===== src/rtl/pwd_pkg.sv =====
// Shared types and default constants for the pulse-width decoder.
package pwd_pkg;

  typedef enum logic [1:0] {
    ST_IDLE  = 2'd0,
    ST_HIGH  = 2'd1,
    ST_LOW   = 2'd2,
    ST_STUCK = 2'd3
  } pwd_state_e;

  localparam int unsigned PWD_COUNT_WIDTH   = 8;
  localparam int unsigned PWD_WORD_BITS     = 8;
  localparam int unsigned PWD_ZERO_TICKS    = 9;
  localparam int unsigned PWD_ONE_TICKS     = 18;
  localparam int unsigned PWD_TOLERANCE     = 4;
  localparam int unsigned PWD_TIMEOUT_TICKS = 200;

endpackage


===== src/rtl/pwd_input_conditioner.sv =====
// Synchronises the serial line, optionally deglitches it (PWD_GLITCH_FILTER_EN),
// and emits registered level plus rise/fall strobes.
module pwd_input_conditioner (
  input  logic clock,
  input  logic reset_n,
  input  logic digital_in,
  output logic line_level,
  output logic rise,
  output logic fall
);

  logic [1:0] sync_q;
  logic [1:0] fill_q;
  logic       primed_q;
  logic       level_c;

  always_ff @(posedge clock or negedge reset_n) begin
    if (!reset_n) sync_q <= '0;
    else          sync_q <= {sync_q[0], digital_in};
  end

`ifdef PWD_GLITCH_FILTER_EN
  logic hist_q;
  logic filt_q;

  // Level follows only after three consecutive equal samples.
  always_ff @(posedge clock or negedge reset_n) begin
    if (!reset_n) begin
      hist_q <= 1'b0;
      filt_q <= 1'b0;
    end else begin
      hist_q <= sync_q[1];
      if ((sync_q[0] == sync_q[1]) && (sync_q[1] == hist_q)) filt_q <= sync_q[1];
    end
  end

  assign level_c = filt_q;
`else
  assign level_c = sync_q[1];
`endif

  // Edges are only reported once a genuine low has been seen after reset,
  // so a pulse already in progress at reset release is ignored.
  always_ff @(posedge clock or negedge reset_n) begin
    if (!reset_n) begin
      fill_q     <= '0;
      primed_q   <= 1'b0;
      line_level <= 1'b0;
      rise       <= 1'b0;
      fall       <= 1'b0;
    end else begin
      fill_q     <= {fill_q[0], 1'b1};
      if (fill_q[1] && !level_c && !sync_q[1]) primed_q <= 1'b1;
      line_level <= level_c;
      rise       <= primed_q & level_c & ~line_level;
      fall       <= primed_q & ~level_c & line_level;
    end
  end

endmodule


===== src/rtl/pulse_width_decoder.sv =====
// Decodes pulse-width-modulated symbols into MSB-first words with a valid/ready
// output. Optional input deglitching via PWD_GLITCH_FILTER_EN.
module pulse_width_decoder
  import pwd_pkg::*;
#(
  parameter int unsigned COUNT_WIDTH   = PWD_COUNT_WIDTH,
  parameter int unsigned WORD_BITS     = PWD_WORD_BITS,
  parameter int unsigned ZERO_TICKS    = PWD_ZERO_TICKS,
  parameter int unsigned ONE_TICKS     = PWD_ONE_TICKS,
  parameter int unsigned TOLERANCE     = PWD_TOLERANCE,
  parameter int unsigned TIMEOUT_TICKS = PWD_TIMEOUT_TICKS
) (
  input  logic                 clock,
  input  logic                 reset_n,
  input  logic                 digital_in,
  input  logic                 word_ready,
  output logic [WORD_BITS-1:0] word_data,
  output logic                 word_valid,
  output logic                 bit_strobe,
  output logic                 bit_value,
  output logic                 frame_error,
  output logic                 overrun,
  output logic                 busy
);

  localparam int unsigned DIST_W    = COUNT_WIDTH + 1;
  localparam int unsigned BIT_CNT_W = $clog2(WORD_BITS + 1);
  localparam logic [COUNT_WIDTH-1:0] CNT_MAX     = '1;
  localparam logic [COUNT_WIDTH-1:0] CNT_ONE     = COUNT_WIDTH'(1);
  localparam logic [COUNT_WIDTH-1:0] CNT_TIMEOUT = COUNT_WIDTH'(TIMEOUT_TICKS);
  localparam logic [BIT_CNT_W-1:0]   LAST_BIT    = BIT_CNT_W'(WORD_BITS - 1);

  pwd_state_e             state_q;
  logic [COUNT_WIDTH-1:0] cnt_q;
  logic [COUNT_WIDTH-1:0] cnt_inc_c;
  logic [BIT_CNT_W-1:0]   bit_cnt_q;
  logic [WORD_BITS-1:0]   shift_q;
  logic [WORD_BITS-1:0]   word_c;
  logic [DIST_W-1:0]      width_c, d0_c, d1_c, dmin_c;
  logic                   bit_c, sym_ok_c;
  logic                   line_level, rise, fall;

  pwd_input_conditioner u_cond (
    .clock      (clock),
    .reset_n    (reset_n),
    .digital_in (digital_in),
    .line_level (line_level),
    .rise       (rise),
    .fall       (fall)
  );

  // Nearest-nominal classification of the completed pulse; ties go to 1.
  always_comb begin
    width_c   = DIST_W'(cnt_q);
    d0_c      = (width_c >= DIST_W'(ZERO_TICKS)) ? width_c - DIST_W'(ZERO_TICKS)
                                                 : DIST_W'(ZERO_TICKS) - width_c;
    d1_c      = (width_c >= DIST_W'(ONE_TICKS))  ? width_c - DIST_W'(ONE_TICKS)
                                                 : DIST_W'(ONE_TICKS) - width_c;
    bit_c     = !(d0_c < d1_c);
    dmin_c    = bit_c ? d1_c : d0_c;
    sym_ok_c  = (dmin_c <= DIST_W'(TOLERANCE));
    word_c    = {shift_q[WORD_BITS-2:0], bit_c};
    cnt_inc_c = (cnt_q == CNT_MAX) ? cnt_q : cnt_q + CNT_ONE;
  end

  always_ff @(posedge clock or negedge reset_n) begin
    if (!reset_n) begin
      state_q     <= ST_IDLE;
      cnt_q       <= '0;
      bit_cnt_q   <= '0;
      shift_q     <= '0;
      word_data   <= '0;
      word_valid  <= 1'b0;
      bit_strobe  <= 1'b0;
      bit_value   <= 1'b0;
      frame_error <= 1'b0;
      overrun     <= 1'b0;
      busy        <= 1'b0;
    end else begin
      bit_strobe  <= 1'b0;
      frame_error <= 1'b0;
      overrun     <= 1'b0;
      if (word_valid && word_ready) word_valid <= 1'b0;

      case (state_q)
        ST_IDLE: begin
          if (rise) begin
            state_q <= ST_HIGH;
            cnt_q   <= CNT_ONE;
            busy    <= 1'b1;
          end
        end

        ST_HIGH: begin
          if (fall) begin
            state_q <= ST_LOW;
            cnt_q   <= CNT_ONE;
            if (sym_ok_c) begin
              bit_strobe <= 1'b1;
              bit_value  <= bit_c;
              shift_q    <= word_c;
              if (bit_cnt_q == LAST_BIT) begin
                bit_cnt_q <= '0;
                if (!word_valid || word_ready) begin
                  word_data  <= word_c;
                  word_valid <= 1'b1;
                end else begin
                  overrun <= 1'b1;
                end
              end else begin
                bit_cnt_q <= bit_cnt_q + BIT_CNT_W'(1);
              end
            end else begin
              frame_error <= 1'b1;
              bit_cnt_q   <= '0;
              shift_q     <= '0;
            end
          end else if (line_level) begin
            if (cnt_q >= CNT_TIMEOUT) begin
              state_q     <= ST_STUCK;
              frame_error <= 1'b1;
              bit_cnt_q   <= '0;
              shift_q     <= '0;
            end else begin
              cnt_q <= cnt_inc_c;
            end
          end
        end

        ST_LOW: begin
          if (rise) begin
            state_q <= ST_HIGH;
            cnt_q   <= CNT_ONE;
          end else if (!line_level) begin
            if (cnt_q >= CNT_TIMEOUT) begin
              state_q     <= ST_IDLE;
              busy        <= 1'b0;
              frame_error <= (bit_cnt_q != '0);
              bit_cnt_q   <= '0;
              shift_q     <= '0;
            end else begin
              cnt_q <= cnt_inc_c;
            end
          end
        end

        ST_STUCK: begin
          if (fall) begin
            state_q <= ST_IDLE;
            busy    <= 1'b0;
          end
        end

        default: begin
          state_q <= ST_IDLE;
          busy    <= 1'b0;
        end
      endcase
    end
  end

endmodule


===== config.mk =====
export PLATFORM = asap7
export DESIGN_NAME = pulse_width_decoder
export DESIGN_NICKNAME = d
export VERILOG_FILES = /design/src/rtl/pwd_pkg.sv /design/src/rtl/pwd_input_conditioner.sv /design/src/rtl/pulse_width_decoder.sv
export SDC_FILE = /design/constraint.sdc
export NUM_CORES = 1
export LEC_CHECK = 0
export BUFFER_PORTS_ARGS = -buffer_cell BUFx2_ASAP7_75t_R
export CORE_AREA = 1 1 11.9 6.7
export CORNER = TC
export CTS_BUF_LIST = BUFx4_ASAP7_75t_R BUFx8_ASAP7_75t_R
export CTS_CLUSTER_SIZE = 16
export DETAILED_ROUTE_END_ITERATION = 10
export DIE_AREA = 0 0 12.9 7.7
export PLACE_DENSITY = 0.77
export SETUP_SLACK_MARGIN = 15.0
export SLEW_MARGIN = 20
export SYNTH_ARGS = -nofsm -noshare
export SYNTH_HDL_FRONTEND = slang
export SYNTH_SLANG_ARGS = --single-unit
export TNS_END_PERCENT = 100

===== constraint.sdc =====
# times in ps, capacitances in fF
create_clock -name clock -period 496 [get_ports clock]
set_input_delay 74.4 -clock clock [delete_from_list [all_inputs] [get_ports clock]]
set_output_delay 74.4 -clock clock [all_outputs]
set_load 0.5 [all_outputs]

==> reports/results.ini, run 1 <==
[run_status]
outcome = completed

[clocking]
cts_resized = 0
numCtsBuffers = 5
path_clk_slew_ps = 25
htreeDepth = 2
cts_tree = built
cts_setup_buffers = 0
cts_root_buf = BUFx4
cts_sinks = 43
clock_latency_ps = 57
max-clock-path-buffers = 2
ctsHoldBuffers = 0

[critical_path]
crit_type = register to register
required_ps = 536
cp-start-kind = register
crit_path_end_kind = register
startpoint = cnt_q[3]
max_stage_delay_ps = 110
cp_slowest_cell = DFFASRHQNx1
reg2reg_from = cnt_q[3]
crit_arrival_ps = 430
worst_path_most_repeated_cell = OR2x2
cp_cell_sequence = AND3x2 -> OA211x2 -> OR4x1 -> OR2x2 -> OR2x2 -> INVx8 -> AND4x2
cp_max_fo = 14

[layout]
final_cells = 335
antenna_cells = 0
num-nets-final = 298
synthToLayoutAreaGrowth_pct = 11.4
drive_gt1_share_pct = 26.4

[route]
wirelength_um = 554
wirelength_m2_um = 207
drc = 0
num_vias = 2330
drt_iter0_drc = 61
viasPerCell = 6.96
ant_nets = 0
firstDrtPassIters = 4
dr_wl_m4_um = 52
avgRoutedWirePerCell_um = 1.65
routed-wl-m3_um = 283

[min_path]
worstHoldStart = digital_in
min_path_type = input port to register

[power]
vdd_drop_max_uv = 4090
p_per_area_mw_per_mm2 = 7830
clockPowerShare_pct = 18.7
internal_power_w = 0.000178
total_leakage_power_nw = 28.2
swShare_pct = 41.7
switchingPower_w = 0.000127
seq_power_share_pct = 38.6
p_comb_share_pct = 42.7

[grt]
grt_use_total_pct = 7.21
overflow = 0
grt_start_max_net_pins = 44
grt_pass1_vias = 2107
grt_pass1_wl_um = 945

[timing]
slew_viol_final = 0
setup_ws_ps = 106
max_slew.worst_pin.slew_ps = 189
finClkSkew_ps = 3.24
relSlewSlack_pct = 40.8
hold_violations = 0
finalCriticalPeriod_ps = 390
setup_viol = 0
rsz0062_at_grt = false
fin_setup_tns_ps = 0
finalCritPeriodShare_pct = 78.6
fmax_mhz = 2570

[yosys]
synth_seq_cells = 43
syn_inst = 238
ys_types = 36
ys_seq_area_share_pct = 46.7
avgSynthCellArea_um2 = 0.147
synthesis.area_um2 = 34.9
yosysWarnings = 1

[job]
cap_violations = 0

[placed_design]
numPortBuffers = 17
placedCellCount = 327
gp_congestion = 0.541
dp_hpwl_um = 403
dp_slack_ps = 111

[floorplan]
die_h_um = 7.70
die_w_um = 12.9
io_pins = 18
core_area_um2 = 58.6
dieArea_um2 = 99.3
rows = 20
start_util_pct = 59.6

## worst paths after layout
kind,to,slack (ps),cells past startpoint
worst max register to register,overrun,106,7
worst min-delay path,u_cond.sync_q[0],16,1
worst max-delay path,overrun,106,7
worst min register to register,u_cond.sync_q[1],46,1
min in group asynchronous,u_cond.sync_q[0],46,1
max in group asynchronous,bit_cnt_q[1],406,1
## final cells by class
| class | instances | area, um2 |
|---|---|---|
| clock buffers | 6 | 0.612 |
| well taps | 40 | 1.17 |
| clock inverters | 2 | 0.146 |
| tie cells | 44 | 1.92 |
| inverters | 37 | 1.72 |
| fillers | 318 | 19.7 |
| multi-input cells | 144 | 15.6 |
| repair buffers | 19 | 1.41 |
| flip-flops and latches | 43 | 16.3 |
## state kept, by name, indices dropped and copies added, names as in the netlist, 2 cells and up
name           cells
bit_cnt_q          4
cnt_q              8
shift_q            7
state_q            2
u_cond.fill_q      2
u_cond.sync_q      2
word_data          8
## through the flow
| step | hold WS (ps) | power, W | area, um2 | util (%) |
|---|---|---|---|---|
| 2_1_floorplan | 46.6 | 0.000240 | 36.8 | - |
| 3_3_place_gp | 47.0 | 0.000247 | 38.1 | 65.0 |
| 3_5_place_dp | 47.7 | 0.000249 | 38.1 | 65.0 |
| 4_1_cts | 15.4 | 0.000305 | 38.9 | 66.3 |
| 5_1_grt | 13.5 | 0.000316 | 38.9 | 66.3 |
| 6_report | 15.6 | 0.000304 | 38.9 | 66.3 |
## worst max-delay path, delay by kind of cell, from the launching register on
kind,cells,cell delay (ps)
buf+inv,1,15
simple gates,5,212
compound gates,1,32
flops,1,110
## power groups by stage
| stage | Clock [W] | Sequential, W | Combinational (W) |
|---|---|---|---|
| after floorplan | 0 | 0.000103 | 0.000136 |
| after global placement | 0 | 0.000119 | 0.000128 |
| after detailed placement | 0 | 0.000120 | 0.000129 |
| after CTS | 0.0000576 | 0.000117 | 0.000130 |
| after global routing | 0.0000607 | 0.000119 | 0.000136 |
| final | 0.0000569 | 0.000118 | 0.000130 |
## Yosys cell counts, drive strengths merged
cell type,count,area (um2)
OR3,7,0.612
AOI211,2,0.350
OA211,9,1.05
AOI21,14,1.63
AND2,6,0.525
OAI21,5,0.583
XNOR2,3,0.481
AND4,4,0.423
TIEHI,1,0.0437
NOR2,9,0.846
NAND2,10,0.875
OA222,1,0.175
OR5,1,0.117
NAND3,1,0.160
OAI22,10,1.46
INV,37,1.72
OA31,1,0.219
AO21,11,0.962
OA22,1,0.146
XOR2,1,0.160
OR4,5,0.510
AO32,3,0.350
OA21,17,1.74
DFFASRHQN,43,16.3
AND3,13,1.15
BUF,13,1.25
AOI22,2,0.292
OR2,8,0.787
## per-layer routing
layer / share of wire [%] / track usage (%)
M6: 0 / 0
M2: 37 / 17.0
M4: 9.4 / 2.47
M5: 1.8 / 1.60
M7: 0 / 0
M3: 51 / 14.3
## cells in the final DEF, fill, tap and decap left out, types with 10 or more instances in the layout
cell type    instances
DFFASRHQNx1         43
OA21x2              17
OAI22x1             10
NAND2x1             10
AOI21x1             14
AO21x1              11
INVx1               36
BUFx2               17
TIEHIx1             44
AND3x1              12
## kinds of logic after synthesis
kind of cell           Yosys count  synth area share (%)
AO/OA/AOI/OAI                   76                  25.6
XOR/XNOR                         4                  1.84
buffers and inverters           50                  8.52
flip-flops                      43                  46.7
other                            1                 0.125
AND/OR/NAND/NOR                 64                  17.2
No activity file was read; power rests on OpenSTA's default activity.
==> run 2: changes to the inputs <==
Settings changed: CORE_AREA 1 1 11.9 6.7 to 1 1 12.3 6.9, DIE_AREA 0 0 12.9 7.7 to 0 0 13.3 7.9, PLACE_DENSITY 0.77 to 0.76.
Clock period 496 ps to 320 ps, I/O delays scaled along.
==> run 2 against run 1 <==
The run now ends with negative setup slack unresolved. Count of clock-buffer cells in the layout unchanged. Sequential power up 37%. Final cell count up 14%. Via count up 12%. Global-route usage up 1.2 points. Flip-flop and latch count unchanged. Largest power group unchanged.
==> reports/results.ini, run 2 (synthesis results as in run 1) <==
[min_path]
min_path_type = input port to register
worstHoldStart = digital_in
whs_path_depth = 2  ; +1

[grt]
grt_pass1_wl_mm = 1.11  ; +18%
overflow = 0  ; unchanged
grt_start_max_net_pins = 44  ; unchanged
grt_use_total_pct = 8.41  ; +1.2 points
grt_pass1_vias = 2273  ; +7.9%

[layout]
final_core_util_pct = 68.1  ; +1.8 points
top_regs = cnt_q (8), word_data (8), shift_q (7)
final_cell_mix = 44 x TIEHIx1, 43 x DFFASRHQNx1, 37 x BUFx3
synthToLayoutAreaGrowth_pct = 24.3
num-nets-final = 343  ; +15%
antenna_cells = 0  ; unchanged
drive_gt1_share_pct = 36.6  ; +10 points
mostFrequentLayoutCell = TIEHIx1

[route]
num_vias = 2612  ; +12%
drt_iter0_drc = 39  ; -36%
drc = 0  ; unchanged
viasPerCell = 6.86  ; -1.4%
firstDrtPassIters = 2  ; -2
avgRoutedWirePerCell_um = 1.81  ; +9.7%
wirelength_um = 691  ; +25%
ant_nets = 0  ; unchanged

[critical_path]
cp-start-kind = register
startpoint = cnt_q[3]
cp_max_fo = 7  ; -7
cp_cell_sequence = BUFx3 -> OR2x6 -> OA21x2 -> AO21x1 -> AOI211x1 -> AOI22x1 -> BUFx6f -> BUFx3 -> OA21x2 -> AOI21x1
crit_path_end_kind = register
reg2reg_from = cnt_q[3]
crit_buf_inv = 3  ; +2
cp_slowest_cell = DFFASRHQNx1
max_stage_delay_ps = 76  ; -34 ps
cp.depth = 10  ; +3
worst_r2r_path_depth = 10  ; +3
crit_type = register to register
cp_top_family = compound AO/OA/AOI/OAI gates
required_ps = 358  ; -178 ps
crit_arrival_ps = 361  ; -69 ps

[timing]
finalCritPeriodShare_pct = 101  ; +22 points
relSlewSlack_pct = 41.1  ; +0.31 points
finalCriticalPeriod_ps = 323  ; -66.8 ps
setup_viol = 4  ; +4
setup_ws_ps = -2.90  ; -109 ps
timing.hold.ws_ps = 5.78  ; -9.78 ps
finClkSkew_ps = 4.31  ; +1.08 ps
slew_viol_final = 0  ; unchanged
max_slew.worst_pin.slew_ps = 188  ; -1.01 ps
hold_violations = 0  ; unchanged
rsz0062_at_grt = true
fmax_mhz = 3100  ; +21%

[clocking]
cts_tree = built
clock_latency_ps = 57  ; about the same
cts_sinks = 43  ; unchanged
numCtsBuffers = 5  ; unchanged
path_clk_slew_ps = 25  ; about the same
cts_root_buf = BUFx4
htreeDepth = 2  ; unchanged
max-clock-path-buffers = 2  ; unchanged

[placed_design]
numPortBuffers = 17  ; unchanged
dp_slack_ps = -9.89  ; -121 ps
gp_congestion = 0.585  ; +8.2%
dp_hpwl_um = 535  ; +33%

[job]
cap_violations = 0  ; unchanged

[floorplan]
core_area_um2 = 63.7  ; +8.7%
die_h_um = 7.90  ; +2.6%
die_w_um = 13.3  ; +3.1%
io_pins = 18  ; unchanged
start_util_pct = 54.8  ; -4.7 points
dieArea_um2 = 105  ; +5.8%
rows = 21  ; +5.0%

[power]
finalPower_w = 0.000551  ; +81%
p_per_area_mw_per_mm2 = 12700  ; +62%
vdd_drop_max_uv = 8650  ; +110%
total_leakage_power_nw = 36.9  ; +31%

[run_status]
outcome = finished, violations left
violations = negative setup slack

[run 2: power by group]
part,switching (W),internal (W)
logic,0.000146,0.000157
clock network,0.0000505,0.0000352
registers,0.0000195,0.000142
total,0.000216,0.000334
[run 2: metrics by stage]
step	setup TNS (ps)	std cells	cell area, um2
2_1_floorplan	-46.3	281	36.9
3_3_place_gp	-14.2	362	41.4
3_5_place_dp	-72.4	362	41.4
4_1_cts	-3.88	376	42.8
5_1_grt	-124	381	43.4
6_report	-10.3	381	43.4
[run 2: repair_timing]
item | CTS | global route
hold buffers | 2 | 0
endpoints found under the setup margin | 23 | 28
pin swaps | 9 | 5
setup buffers | 5 | 5
hold endpoints to repair | 2 | 0
gates resized for setup | 5 | 1
[run 2: path summary, 6_finish.rpt]
| check | to | slack [ps] |
|---|---|---|
| max in group asynchronous | busy | 255 |
| min in group asynchronous | u_cond.fill_q[0] | 22 |
| worst min register to register | u_cond.sync_q[1] | 47 |
| worst min-delay path | u_cond.sync_q[0] | 6 |
| worst max-delay path | word_data[5] | -3 |
| worst max register to register | word_data[5] | -3 |
[run 2: final cells by class]
class	instances	area, um2
fill	337	20.3
tap	42	1.22
multi-input combinational	144	15.7
sequential	43	16.3
clock buffer	6	0.612
tie	44	1.92
clock inverter	1	0.0729
timing repair buffer	64	5.79
inverter	37	1.72
[run 2: metal layers]
| layer | vias to the layer above | wire (um) | share of wire (%) | track usage, % |
|---|---|---|---|---|
| M1 | 970 | - | - | - |
| M2 | 1420 | 309 | 45 | 23.4 |
| M3 | 210 | 275 | 40 | 13.6 |
| M4 | 12 | 96 | 14 | 2.97 |
| M5 | 0 | 9 | 1.3 | 1.57 |
| M6 | 0 | 0 | 0 | 0 |
| M7 | - | 0 | 0 | 0 |
[run 2: worst register-to-register path, stage by stage, from the launching register on]
cell	delay, ps
DFFASRHQNx1	76
BUFx3	30
OR2x6	26
OA21x2	25
AO21x1	24
AOI211x1	18
AOI22x1	18
BUFx6f	24
BUFx3	25
OA21x2	27
AOI21x1	13
==> run 3: changes to the inputs <==
Settings changed: CELL_PAD_IN_SITES_DETAIL_PLACEMENT from default to 1, CELL_PAD_IN_SITES_GLOBAL_PLACEMENT from default to 1, CORE_AREA 1 1 12.3 6.9 to 1 1 13.5 7.5, DIE_AREA 0 0 13.3 7.9 to 0 0 14.5 8.5, PLACE_DENSITY 0.76 to 0.75.
==> run 3 against run 2 <==
The flow still finishes with violations (negative setup slack). Count of clock-buffer cells in the layout decreased by 1. Non-clock buffer count fell by 5. Global-route usage decreased by 1.3 points. Register-to-register slack worse by 5 ps. Wire length decreased by 4.3%. First-iteration DRC count is 69% higher. Combinational power is 3% higher. Power increased by 1.5%.
==> reports/results.ini, run 3 (synthesis results as in run 1) <==
[run_status]
outcome = finished, violations left
violations = negative setup slack

[power]
vdd_drop_max_uv = 4440  ; -49%
p_comb_share_pct = 55.7  ; +0.6 points
clockPowerShare_pct = 15.6  ; about the same
switchingPower_w = 0.000221  ; +2.2%
swShare_pct = 39.6  ; +0.26 points
finalPower_w = 0.000559  ; +1.5%
seq_power_share_pct = 28.7  ; -0.6 points
total_leakage_power_nw = 36.8  ; about the same
p_per_area_mw_per_mm2 = 12900  ; +1.3%
internal_power_w = 0.000338  ; +1.1%

[floorplan]
die_w_um = 14.5  ; +9.0%
dieArea_um2 = 123  ; +17%
rows = 23  ; +9.5%
core_area_um2 = 77.5  ; +22%
die_h_um = 8.50  ; +7.6%
io_pins = 18  ; unchanged
start_util_pct = 45.1  ; -9.8 points

[layout]
multi_input_area_um2 = 15.8  ; +0.46%
num-nets-final = 338  ; -1.5%
drive_gt1_share_pct = 35.8  ; -0.76 points
mostFrequentLayoutCell = TIEHIx1
synthToLayoutAreaGrowth_pct = 24.5
antenna_cells = 0  ; unchanged
final_cells = 381  ; unchanged
top_regs = cnt_q (8), word_data (8), shift_q (7)
num-fill-cells = 531  ; +58%
final_cell_mix = 44 x TIEHIx1, 43 x DFFASRHQNx1, 36 x INVx1
seq_area_um2 = 16.3  ; unchanged

[placed_design]
dp_slack_ps = -14.1  ; -4.25 ps
numPortBuffers = 17  ; unchanged
gp_congestion = 0.541  ; -7.6%
placedCellCount = 361  ; -0.28%
dp_hpwl_um = 500  ; -6.6%

[timing]
fmax_mhz = 3050  ; -1.4%
finalCriticalPeriod_ps = 328  ; +4.65 ps
timing.hold.ws_ps = 4.41  ; -1.37 ps
rsz0062_at_grt = true
relSlewSlack_pct = 40.9  ; -0.24 points
max_slew.worst_pin.slew_ps = 189  ; +0.761 ps
setup_ws_ps = -7.56  ; -4.65 ps
setup_viol = 13  ; +9
finClkSkew_ps = 4.00  ; -0.310 ps
finalCritPeriodShare_pct = 102  ; +1.5 points
hold_violations = 0  ; unchanged
slew_viol_final = 0  ; unchanged

[clocking]
path_clk_slew_ps = 26  ; about the same
cts_root_buf = BUFx4
numCtsBuffers = 5  ; unchanged
max-clock-path-buffers = 2  ; unchanged
htreeDepth = 2  ; unchanged
cts_tree = built
clock_latency_ps = 57  ; about the same
cts_sinks = 43  ; unchanged

[critical_path]
cp_slowest_cell = DFFASRHQNx1
cp-start-kind = register
worst_r2r_path_depth = 10  ; unchanged
cp_max_fo = 5  ; -2
crit_path_end_kind = register
cp_cell_sequence = BUFx3 -> AND3x4 -> OA211x2 -> AOI21x1 -> OA21x2 -> AOI22x1 -> BUFx6f -> BUFx4f -> OA31x2 -> OAI22x1
cp.depth = 10  ; unchanged
max_stage_delay_ps = 78  ; +2 ps
crit_type = register to register
required_ps = 359  ; about the same
crit_buf_inv = 3  ; unchanged
cp_top_family = compound AO/OA/AOI/OAI gates
crit_arrival_ps = 366  ; +6 ps

[grt]
overflow = 0  ; unchanged
grt_use_total_pct = 7.14  ; -1.3 points
grt_pass1_vias = 2414  ; +6.2%
grt_pass1_wl_mm = 1.12  ; +0.81%
grt_start_max_net_pins = 44  ; unchanged

[route]
viasPerCell = 6.47  ; -5.6%
drc = 0  ; unchanged
firstDrtPassIters = 3  ; +1
drt_iter0_drc = 66  ; +69%
num_vias = 2465  ; -5.6%
ant_nets = 0  ; unchanged
avgRoutedWirePerCell_um = 1.73  ; -4.3%
wirelength_um = 661  ; -4.3%

[job]
cap_violations = 0  ; unchanged

[min_path]
whs_path_depth = 2  ; unchanged
min_path_type = input port to register

-- run 3: power by group through the flow --
| stage | registers (W) | clock network (W) | logic, W |
|---|---|---|---|
| after floorplan | 0.000160 | 0 | 0.000212 |
| after global placement | 0.000165 | 0 | 0.000267 |
| after detailed placement | 0.000165 | 0 | 0.000270 |
| after CTS | 0.000160 | 0.0000888 | 0.000308 |
| after global routing | 0.000162 | 0.0000929 | 0.000326 |
| final | 0.000161 | 0.0000870 | 0.000312 |
-- run 3: metrics by stage --
step	setup TNS (ps)	utilization (%)	instance area (um2)
floorplan	-46.3	-	36.9
global placement	-148	52.9	41.0
detailed placement	-227	52.9	41.0
CTS	-31.8	55.8	43.2
global route	-226	56.1	43.5
finish	-50.5	56.1	43.5
-- run 3: path summary, 6_finish.rpt --
path,startpoint,endpoint,slack [ps]
worst max-delay path,cnt_q[2],bit_cnt_q[1],-8
worst min-delay path,digital_in,u_cond.sync_q[0],4
worst max register to register,cnt_q[2],bit_cnt_q[1],-8
worst min register to register,u_cond.sync_q[0],u_cond.sync_q[1],47
max in group asynchronous,reset_n,word_data[4],257
min in group asynchronous,reset_n,u_cond.sync_q[0],20
-- run 3: area by class of cell --
class                           instances  share of cell area [%]
Multi-Input combinational cell        144                    36.4
Tap cell                               46                    3.09
Clock buffer                            5                    1.17
Clock inverter                          3                   0.537
Sequential cell                        43                    37.5
Timing Repair Buffer                   59                    12.9
Inverter                               37                    3.96
Tie cell                               44                    4.43
-- run 3: routing by layer --
layer / wire [um] / vias up / track usage [%]
M7: 0 / - / 0
M6: 0 / 0 / 0
M5: 13 / 0 / 1.52
M4: 32 / 15 / 2.25
M3: 330 / 68 / 14.5
M2: 285 / 1420 / 16.4
M1: - / 962 / -
-- run 3: repair_timing --
action,4_1_cts,5_1_grt
endpoints found under the hold margin,2,0
hold buffers,2,0
endpoints found under the setup margin,24,27
setup buffers,7,3
gates resized for setup,11,0
pin swaps,14,4
